==> src/rtl/writeback.sv <==
// writeback: retires one execute-stage result per instruction as a register
// write, a memory write, or a one/two-byte stack push, then pulses
// instruction_done so the fetcher can start the next instruction.
module writeback #(
  parameter int                    REG_WIDTH  = 8,
  parameter int                    ADDR_WIDTH = 16,
  parameter logic [ADDR_WIDTH-1:0] STACK_BASE = 16'h0100
) (
  input  logic                   phi1,
  input  logic                   reset,
  input  logic                   wb_start,
  input  logic [1:0]             wb_mode,
  input  logic [3:0]             wb_dest,
  input  logic [ADDR_WIDTH-1:0]  wb_addr,
  input  logic [2*REG_WIDTH-1:0] wb_data,
  input  logic [REG_WIDTH-1:0]   sp_in,
  output logic                   wb_ready,
  output logic [ADDR_WIDTH-1:0]  mem_addr,
  output logic [REG_WIDTH-1:0]   mem_data,
  output logic                   mem_we,
  output logic [3:0]             reg_sel,
  output logic [REG_WIDTH-1:0]   reg_data,
  output logic                   reg_we,
  output logic [REG_WIDTH-1:0]   sp_out,
  output logic                   sp_we,
  output logic                   instruction_done
);

  localparam logic [1:0] MODE_REG    = 2'd0;
  localparam logic [1:0] MODE_MEM    = 2'd1;
  localparam logic [1:0] MODE_PUSH8  = 2'd2;
  localparam logic [1:0] MODE_PUSH16 = 2'd3;

  typedef enum logic [2:0] {
    S_IDLE, S_W_REG, S_W_MEM, S_PUSH_HI, S_PUSH_LO, S_DONE
  } state_t;

  state_t                   state_q, state_d;
  logic [3:0]               dest_q, dest_d;
  logic [ADDR_WIDTH-1:0]    addr_q, addr_d;
  logic [2*REG_WIDTH-1:0]   data_q, data_d;
  logic [REG_WIDTH-1:0]     sp_q, sp_d;
  logic [ADDR_WIDTH-1:0]    stack_addr;

  // SP moves downward and wraps within its own width.
  function automatic logic [REG_WIDTH-1:0] sp_dec(input logic [REG_WIDTH-1:0] v);
    return v - {{(REG_WIDTH-1){1'b0}}, 1'b1};
  endfunction

  // High byte pinned to the stack page, so a push can never leave it.
  assign stack_addr = {STACK_BASE[ADDR_WIDTH-1:REG_WIDTH], sp_q};

  // Next-state and operand latching; operands only change on accept.
  always_comb begin
    state_d = state_q;
    dest_d  = dest_q;
    addr_d  = addr_q;
    data_d  = data_q;
    sp_d    = sp_q;
    case (state_q)
      S_IDLE: begin
        if (wb_start) begin
          dest_d = wb_dest;
          addr_d = wb_addr;
          data_d = wb_data;
          sp_d   = sp_in;
          case (wb_mode)
            MODE_REG:    state_d = S_W_REG;
            MODE_MEM:    state_d = S_W_MEM;
            MODE_PUSH8:  state_d = S_PUSH_LO;
            MODE_PUSH16: state_d = S_PUSH_HI;
            default:     state_d = S_IDLE;
          endcase
        end
      end
      S_W_REG:   state_d = S_DONE;
      S_W_MEM:   state_d = S_DONE;
      S_PUSH_HI: begin
        sp_d    = sp_dec(sp_q);
        state_d = S_PUSH_LO;
      end
      S_PUSH_LO: state_d = S_DONE;
      S_DONE:    state_d = S_IDLE;
      default:   state_d = S_IDLE;
    endcase
  end

  // State register; operand registers carry no reset since every use is
  // gated by a state that can only be reached through an accept.
  always_ff @(posedge phi1) begin
    if (reset) state_q <= S_IDLE;
    else       state_q <= state_d;
    dest_q <= dest_d;
    addr_q <= addr_d;
    data_q <= data_d;
    sp_q   <= sp_d;
  end

  // Output decode from the registered state; buses read zero when idle.
  always_comb begin
    wb_ready         = (state_q == S_IDLE);
    mem_addr         = '0;
    mem_data         = '0;
    mem_we           = 1'b0;
    reg_sel          = '0;
    reg_data         = '0;
    reg_we           = 1'b0;
    sp_out           = '0;
    sp_we            = 1'b0;
    instruction_done = 1'b0;
    case (state_q)
      S_W_REG: begin
        reg_we   = 1'b1;
        reg_sel  = dest_q;
        reg_data = data_q[REG_WIDTH-1:0];
      end
      S_W_MEM: begin
        mem_we   = 1'b1;
        mem_addr = addr_q;
        mem_data = data_q[REG_WIDTH-1:0];
      end
      S_PUSH_HI: begin
        mem_we   = 1'b1;
        mem_addr = stack_addr;
        mem_data = data_q[2*REG_WIDTH-1:REG_WIDTH];
      end
      S_PUSH_LO: begin
        mem_we   = 1'b1;
        mem_addr = stack_addr;
        mem_data = data_q[REG_WIDTH-1:0];
        sp_we    = 1'b1;
        sp_out   = sp_dec(sp_q);
      end
      S_DONE:  instruction_done = 1'b1;
      default: ;
    endcase
  end

endmodule

==> config.mk <==
export PLATFORM = ihp-sg13g2
export DESIGN_NAME = writeback
export DESIGN_NICKNAME = d
export VERILOG_FILES = /design/src/rtl/writeback.sv
export SDC_FILE = /design/constraint.sdc
export NUM_CORES = 1
export LEC_CHECK = 0
export BUFFER_PORTS_ARGS = -buffer_cell sg13g2_buf_2
export CAP_MARGIN = 15
export CORE_AREA = 22 22 130 133
export CTS_CLUSTER_DIAMETER = 50
export DETAILED_ROUTE_END_ITERATION = 7
export DIE_AREA = 0 0 152 155
export GPL_TIMING_DRIVEN = 0
export PLACE_DENSITY_LB_ADDON = 0.12
export SLEW_MARGIN = 20
export SYNTH_ARGS = -nofsm -noshare
export SYNTH_HDL_FRONTEND = slang
export SYNTH_SLANG_ARGS = --single-unit
export TNS_END_PERCENT = 30
==> constraint.sdc <==
create_clock -name phi1 -period 3.1 [get_ports phi1]
set_input_delay 0.62 -clock phi1 [delete_from_list [all_inputs] [get_ports phi1]]
set_output_delay 0.62 -clock phi1 [all_outputs]
set_load 0.02 [all_outputs]
==> impl_metrics.tcl, run 1 <==
set metrics [dict create \
    seq_area_frac_synth 0.494 \
    grt_pass1_wl_um 16400 \
    drv_fanout 0 \
    fp.dieArea_um2 23600 \
    ctsHoldBuffers 0 \
    cp_slowest_stage_delay_ns 0.19 \
    setup_viol 0 \
    synth-main-ff-cell "dfrbpq_1" \
    p_total_mw 1.95 \
    fin_skew_ns 0.00373 \
    finalMaxSlewViolations 0 \
    grt-busiest-layer "Metal2" \
    die_w_um 152 \
    netlist_instances 252 \
    antenna_found_initial 0 \
    nets 471 \
    dp_hpwl_um 9040 \
    layout_commonest_cell "buf_2" \
    cts.clk_slew.worst_paths_ns 0.05 \
    synth_xor_xnor_area_share 0.0124 \
    yosysUniqueCellTypes 31 \
    synth_comb_area_leader "multiplexers" \
    hold-path-endpoint "addr_q[10]$_DFFE_PP_" \
    synth_top_area_cell "dfrbpq_1" \
    avgSynthCellArea_um2 18.5 \
    finalSetupTns_ns 0 \
    core_um2 11800 \
    grt_max_degree 9 \
    cp-start-kind "register" \
    drv_cap 0 \
    io_buffers 97 \
    h-tree-depth 3 \
    reg2reg_slack_ns 1.58 \
    clock.fmax_ghz 0.395 \
    rsz0062_at_grt "false" \
    min-delay-start "addr_q[10]$_DFFE_PP_" \
    gp_congestion 0.555 \
    fill_cells 722 \
    post-cts-setup-buffers 0 \
    synth_compound_area_frac 0.0921 \
    vias 2135 \
    netlist_area_um2 4660 \
    r2r_start "state_q[0]$_SDFFE_PP0P_" \
    ys_top_cells_by_area "dfrbpq_1, mux2_1, and2_1" \
    period_share 0.816 \
    yosysWarningCount 1 \
    io_pins 98 \
    drtPass1Iterations 4 \
    rows 29 \
    post_cts_resize_count 0 \
    gr-usage-metal4 0 \
    cts_root_buffer "buf_4" \
    drt_iter0_markers 119 \
    via_per_inst 5.07 \
    metal2_usage 0.164 \
    insertion_delay_ns 0.24 \
    hold_depth 1 \
    nWellTaps 0 \
    p_leak_nw 380 \
    maxSlewHeadroom 0.836 \
    arrival_ns 1.91 \
    synthMuxAreaShare 0.210 \
    endpoint_kind "primary output" \
    vdd_ir_drop_max_v 0.00206 \
    status "completed" \
    synth-simple-area-share 0.116 \
    hold_class "reg -> reg" \
    r2r-end "addr_q[15]$_DFFE_PP_" \
    start_util 0.396 \
    die_h_um 155 \
    crit_type "reg -> out" \
    crit_slowest_cell "buf_1" \
    grt_pass1_vias 2306 \
    cp_max_fo 8 \
    grtUsageTotal 0.0652 \
    routed_wl_um 11000 \
    drive_gt1_frac 0.285 \
    ant_nets 0 \
    wl_per_cell_um 26.1 \
    cp_common_cell "buf_1" \
    powerDensity_nw_per_um2 318 \
    cts.path.max_buffers 2 \
    gr-usage-metal3 0.104 \
    r2r_cells 7 \
    tightest_slew_ns 0.412 \
    gr-total-overflow 0 \
    ys_seq_elements 47 \
    cts_tree "built" \
    clock_sinks 47 \
    layout-area-overhead-vs-synth_pct 31.4 \
    finalHoldViolCount 0 \
    crit_chain "buf_2 -> buf_1 -> nor2_1 -> nand2_2 -> buf_1 -> inv_1 -> buf_1 -> buf_2 -> buf_1 -> a22oi_1 -> inv_1 -> buf_2" \
    drc_errors 0 \
    synth_top_area_frac 0.494 \
    numCtsBuffers 9 \
    whs_ns 0.320 \
    crit_required_ns 2.48 \
    final_cell_mix "buf_2, mux2_1, dfrbpq_1, tiehi, inv_1" \
    fin_crit_ns 2.53 \
    diodes 0 \
]
## routing by layer
layer,wire length [um],part of all wire
Metal2,5840,0.53
Metal3,5030,0.46
Metal4,108,0.0098
Metal5,0,0
## where the power goes
part           total, mW  internal (mW)  switching (mW)
combinational      0.547          0.293           0.255
clock              0.242          0.108           0.134
sequential          1.16           1.07          0.0899
total               1.95           1.47           0.479
## sequential cells by signal (all words and copies together), names as in the netlist
signal and count:
sp_q 8, addr_q 16, dest_q 4, state_q 3, data_q 16
## through the flow
stage / std cells / setup slack (ns) / util / instance area, um^2
after floorplan: 298 / 1.49 / - / 5000
after global placement: 395 / 1.21 / 0.499 / 5880
after detailed placement: 411 / 0.779 / 0.509 / 5990
after CTS: 421 / 0.503 / 0.520 / 6130
after global routing: 421 / 0.318 / 0.520 / 6130
final: 421 / 0.570 / 0.520 / 6130
## critical path: cells and delay by family (launching register included)
kind                   cells  cell delay, ns
AOI/OAI and AO/OA          1            0.13
buffers and inverters      9            1.17
DFF                        1            0.18
and+or+nand+nor            2            0.20
## cell type report
cell class,instances,area [um^2],share of cell area
Clock buffer,9,131,0.0213
Inverter,32,174,0.0284
Tie cell,47,341,0.0556
Sequential cell,47,2300,0.376
Multi-Input combinational cell,157,2010,0.328
Timing Repair Buffer,113,996,0.162
Buffer,15,172,0.0281
Clock inverter,1,5.44,0.000888
## how the worst max path moves through the flow
| stage | end | slack, ns | cells after the start | from |
|---|---|---|---|---|
| detailed placement | mem_addr[3] | 0.78 | 12 | state_q[0]$_SDFFE_PP0P_ |
| global placement | mem_addr[0] | 1.21 | 8 | state_q[0]$_SDFFE_PP0P_ |
| floorplan | sp_out[7] | 1.49 | 6 | sp_q[0]$_DFFE_PP_ |
| CTS | mem_addr[3] | 0.50 | 12 | state_q[0]$_SDFFE_PP0P_ |
| finish | mem_addr[3] | 0.57 | 12 | state_q[0]$_SDFFE_PP0P_ |
| global route | mem_addr[3] | 0.32 | 12 | state_q[0]$_SDFFE_PP0P_ |
## cells by family (layout without fill, tap and decap cells)
kind of cell	Yosys count	count (layout)
flops	47	47
mux	54	54
buf+inv	47	170
other cells	1	47
compound gates	40	40
xor+xnor	4	4
simple gates	59	59
## synthesized netlist by cell type, types with 3 or more instances
master and n:
o21ai_1 9, mux2_1 53, buf_2 5, buf_1 5, a22oi_1 16, nor3_1 6
and2_1 20, nor2_1 12, inv_1 32, buf_4 3, nand2_1 4, a21oi_1 8
dfrbpq_1 47, nand2b_1 3, a221oi_1 7
No activity file was read; power rests on OpenSTA's default activity.
==> inputs of run 2 (changes only) <==
Clock period 3.1 ns to 2.3 ns, I/O delays scaled along.
==> run 2 against run 1 <==
Against the previous run: final area increased by 0.21%; first-iteration DRC count up 2.5%; die area stayed put; critical path type unchanged.
==> impl_metrics.tcl, run 2 (synthesis gave the netlist of run 1 again) <==
set metrics [dict create \
    reg2reg_slack_ns 0.82 \
    p_leak_nw 380 \
    powerDensity_nw_per_um2 429 \
    crit_required_ns 1.84 \
    rows 29 \
    drc_errors 0 \
    finalMaxSlewViolations 0 \
    path_delay_family "buffers and inverters" \
    insertion_delay_ns 0.24 \
    postPlaceCellArea_um2 5990 \
    diodes 0 \
    setup_viol 0 \
    ant_nets 0 \
    nWellTaps 0 \
    clock_sinks 47 \
    fin_crit_ns 2.10 \
    numCtsBuffers 9 \
    min-delay-start "addr_q[10]$_DFFE_PP_" \
    cts.clk_slew.worst_paths_ns 0.05 \
    period_share 0.911 \
    drt_iter0_markers 122 \
    vias 2133 \
    crit_type "reg -> out" \
    tightest_slew_ns 0.411 \
    fin_cells 421 \
    layout_commonest_cell "buf_2" \
    fp.dieArea_um2 23600 \
    hold_class "reg -> reg" \
    vdd_ir_drop_max_v 0.00278 \
    endpoint_kind "primary output" \
    path_buf_inv 9 \
    routed_wl_um 11000 \
    grt_pass1_wl_um 16400 \
    ctsHoldBuffers 0 \
    cp_common_cell "buf_2" \
    maxSlewHeadroom 0.836 \
    drive_gt1_frac 0.295 \
    grt_max_degree 9 \
    gp_congestion 0.555 \
    crit_slowest_cell "dfrbpq_1" \
    io_buffers 97 \
    die_h_um 155 \
    placed_cells 411 \
    final_cell_mix "buf_2, mux2_1, dfrbpq_1, tiehi, inv_1" \
    clock.fmax_ghz 0.477 \
    core_um2 11800 \
    arrival_ns 1.64 \
    r2r-end "addr_q[15]$_DFFE_PP_" \
    drv_fanout 0 \
    fin_skew_ns 0.00491 \
    gr-total-overflow 0 \
    cp_slowest_stage_delay_ns 0.18 \
    rsz0062_at_grt "false" \
    cts_tree "built" \
    nets 471 \
    crit_chain "buf_2 -> buf_2 -> nor2_1 -> nand2_2 -> buf_4 -> inv_1 -> buf_2 -> buf_2 -> buf_2 -> a22oi_1 -> inv_1 -> buf_2" \
    dp_hpwl_um 9040 \
    p_total_mw 2.63 \
    whs_ns 0.320 \
    cp-start-kind "register" \
    h-tree-depth 3 \
    io_pins 98 \
    r2r_cells 7 \
    start_util 0.396 \
    grtUsageTotal 0.0652 \
    layout-area-overhead-vs-synth_pct 31.7 \
    cp_max_fo 8 \
    r2r_start "state_q[0]$_SDFFE_PP0P_" \
    status "completed" \
    hold_depth 1 \
    finalSetupTns_ns 0 \
    antenna_found_initial 0 \
    drv_cap 0 \
    wl_per_cell_um 26.1 \
    design_area_um2 6140 \
    drtPass1Iterations 4 \
    die_w_um 152 \
    grt_pass1_vias 2306 \
    cts.path.max_buffers 2 \
    post-cts-setup-buffers 0 \
    post_cts_resize_count 2 \
    cts_root_buffer "buf_4" \
    reg.largest.list "addr_q: 16 flops, data_q: 16 flops, sp_q: 8 flops" \
    via_per_inst 5.07 \
    hold-path-endpoint "addr_q[10]$_DFFE_PP_" \
    finalHoldViolCount 0 \
]
-- run 2: changes by cell type in the layout (fill, tap and decap cells not counted) --
cell   delta
buf_1     -4
buf_2     +3
buf_4     +1
-- run 2: layer usage --
layer   global-route usage  vias to the layer above  wire, um
Metal1                   -                     1197         -
Metal2               0.164                      911      5840
Metal3               0.104                       25      5030
Metal4                   0                        0       110
Metal5                   0                        -         0
-- run 2: power by group --
| part | total [mW] | switching [mW] | internal, mW |
|---|---|---|---|
| Clock | 0.327 | 0.182 | 0.145 |
| Sequential | 1.56 | 0.121 | 1.44 |
| Combinational | 0.742 | 0.344 | 0.398 |
| Total | 2.63 | 0.647 | 1.99 |
-- run 2: area by class of cell --
class | instances | area [um^2]
Buffer | 15 | 172
Clock buffer | 9 | 131
Clock inverter | 1 | 5.44
Fill cell | 721 | 5640
Inverter | 32 | 174
Multi-Input combinational cell | 157 | 2010
Sequential cell | 47 | 2300
Tie cell | 47 | 341
Timing Repair Buffer | 113 | 1010
-- run 2: how the worst max path moves through the flow --
| stage | from | to | slack [ns] | cells past startpoint |
|---|---|---|---|---|
| 6_report | state_q[0]$_SDFFE_PP0P_ | mem_addr[3] | 0.20 | 12 |
| 5_1_grt | state_q[0]$_SDFFE_PP0P_ | mem_addr[3] | 0.02 | 12 |
| 4_1_cts | state_q[0]$_SDFFE_PP0P_ | mem_addr[3] | 0.007 | 12 |
| 3_5_place_dp | state_q[0]$_SDFFE_PP0P_ | mem_addr[3] | 0.14 | 12 |
| 3_3_place_gp | state_q[0]$_SDFFE_PP0P_ | mem_addr[0] | 0.57 | 8 |
| 2_1_floorplan | sp_q[0]$_DFFE_PP_ | sp_out[7] | 0.85 | 6 |
-- run 2: through the flow --
step	util	setup WS (ns)
floorplan	-	0.849
global placement	0.499	0.570
detailed placement	0.509	0.139
CTS	0.520	0.00687
global route	0.521	0.0153
finish	0.521	0.204
==> inputs of run 3 (changes only) <==
Settings changed: CORE_AREA 22 22 130 133 to 22 22 125 128, DIE_AREA 0 0 152 155 to 0 0 147 150, TNS_END_PERCENT 30 to 10.
==> run 3 against run 2 <==
Against the previous run: maximum frequency is 1.4% lower; non-clock buffer count unchanged; first-iteration DRC count decreased by 16%; sequential power about the same; clock power about the same; final cell count stayed put; largest cell class unchanged.
==> impl_metrics.tcl, run 3 (synthesis gave the netlist of run 1 again) <==
set metrics [dict create \
    status "completed" \
    cp_common_cell "buf_2" \
    rsz0062_at_grt "false" \
    via_per_inst 5.06 \
    crit_type "reg -> out" \
    io_pins 98 \
    routed_wl_um 10800 \
    crit_slowest_cell "dfrbpq_1" \
    crit_required_ns 1.84 \
    finalSetupTns_ns 0 \
    insertion_delay_ns 0.23 \
    fill_cells 599 \
    cp_slowest_stage_delay_ns 0.17 \
    clock_power_share 0.125 \
    clock_sinks 47 \
    gr-usage-metal4 0 \
    nets 471 \
    powerDensity_nw_per_um2 428 \
    hold_class "reg -> reg" \
    setup_viol 0 \
    io_buffers 97 \
    fin_crit_ns 2.13 \
    endpoint_kind "primary output" \
    seqPwrFrac 0.594 \
    internal_power_mw 1.99 \
    gr-total-overflow 0 \
    drive_gt1_frac 0.292 \
    drv_cap 0 \
    finalMaxSlewViolations 0 \
    nWellTaps 0 \
    clock.fmax_ghz 0.470 \
    vdd_ir_drop_max_v 0.00319 \
    p_sw_mw 0.645 \
    fin_skew_ns 0.00382 \
    design_area_um2 6140 \
    tightest_slew_ns 0.415 \
    cts_tree "built" \
    diodes 0 \
    reg.largest.list "addr_q: 16 flops, data_q: 16 flops, sp_q: 8 flops" \
    rows 27 \
    grtUsageTotal 0.0693 \
    gr-usage-metal3 0.108 \
    gp_congestion 0.543 \
    post-cts-setup-buffers 0 \
    drtPass1Iterations 4 \
    reg2reg_slack_ns 0.83 \
    drv_fanout 0 \
    cp_max_fo 8 \
    cts_root_buffer "buf_4" \
    p_leak_nw 301 \
    crit_chain "buf_2 -> buf_1 -> nor2_1 -> nand2_2 -> buf_4 -> inv_1 -> buf_2 -> buf_2 -> buf_2 -> a22oi_1 -> inv_1 -> buf_2" \
    metal2_usage 0.178 \
    postPlaceCellArea_um2 5990 \
    fp.dieArea_um2 22100 \
    grt_max_degree 9 \
    grt-busiest-layer "Metal2" \
    finalHoldViolCount 0 \
    wl_per_cell_um 25.5 \
    antenna_found_initial 0 \
    power.share.combinational 0.282 \
    maxSlewHeadroom 0.835 \
    drt_iter0_markers 102 \
    cp-start-kind "register" \
    cts.clk_slew.worst_paths_ns 0.04 \
    layout_commonest_cell "buf_2" \
    path_buf_inv 9 \
    ant_nets 0 \
    core_um2 10500 \
    numCtsBuffers 9 \
    die_w_um 147 \
    ctsHoldBuffers 0 \
    grt_pass1_wl_um 16300 \
    layout-area-overhead-vs-synth_pct 31.7 \
    h-tree-depth 3 \
    grt_pass1_vias 2371 \
    cts.path.max_buffers 2 \
    vias 2130 \
    dp_hpwl_um 8850 \
    arrival_ns 1.67 \
    final_cell_mix "buf_2, mux2_1, dfrbpq_1, tiehi, inv_1" \
    start_util 0.445 \
    period_share 0.924 \
    drc_errors 0 \
    path_delay_family "buffers and inverters" \
    swShare 0.245 \
    die_h_um 150 \
]
-- run 3: worst paths after layout --
check,cells past startpoint,to,start
max,12,mem_addr[0],state_q[0]$_SDFFE_PP0P_
min,1,dest_q[3]$_DFFE_PP_,dest_q[3]$_DFFE_PP_
max reg2reg,7,data_q[13]$_DFFE_PP_,state_q[0]$_SDFFE_PP0P_
min reg2reg,1,dest_q[3]$_DFFE_PP_,dest_q[3]$_DFFE_PP_
-- run 3: worst reg2reg max path: cells and delay by family (launching register included) --
family                 cells  stage delay (ns)
buffers and inverters      4             0.59
AND/OR/NAND/NOR            2             0.38
multiplexers               1             0.22
flip-flops                 1             0.17
-- run 3: power groups by stage --
stage	Combinational, mW	Clock (mW)	Sequential [mW]
6_report	0.741	0.328	1.56
5_1_grt	0.811	0.373	1.59
4_1_cts	0.747	0.343	1.57
3_5_place_dp	0.742	0	1.58
3_3_place_gp	0.706	0	1.57
2_1_floorplan	0.523	0	1.54
-- run 3: layer usage --
layer / wire length, um / share of wire / vias up
Metal5: 0 / 0 / -
Metal4: 78 / 0.0073 / 0
Metal3: 4720 / 0.44 / 12
Metal2: 5960 / 0.55 / 918
Metal1: - / - / 1200
-- run 3: final cells by class --
class	instances	area, um^2	share of cell area
clock inverters	1	5.44	0.000886
repair buffers	113	1010	0.164
plain buffers	15	172	0.0281
tie cells	47	341	0.0555
inverters	32	174	0.0284
clock buffers	9	131	0.0213
flip-flops and latches	47	2300	0.375
multi-input cells	157	2010	0.327
-- run 3: timing repair --
| action | 4_1_cts | 5_1_grt |
|---|---|---|
| endpoints found under the setup margin | 8 | 8 |
| resized for setup | 2 | 2 |
| cloned | 0 | 0 |
-- run 3: stage by stage --
| step | hold WS, ns | cells | power, mW | util | worst slack (ns) |
|---|---|---|---|---|---|
| global route | 0.324 | 421 | 2.77 | 0.586 | 0.0277 |
| CTS | 0.322 | 421 | 2.66 | 0.585 | 0.0552 |
| finish | 0.319 | 421 | 2.63 | 0.586 | 0.175 |
| detailed placement | 0.308 | 411 | 2.32 | 0.572 | 0.189 |
| floorplan | 0.298 | 298 | 2.06 | - | 0.849 |
| global placement | 0.307 | 395 | 2.28 | 0.561 | 0.577 |
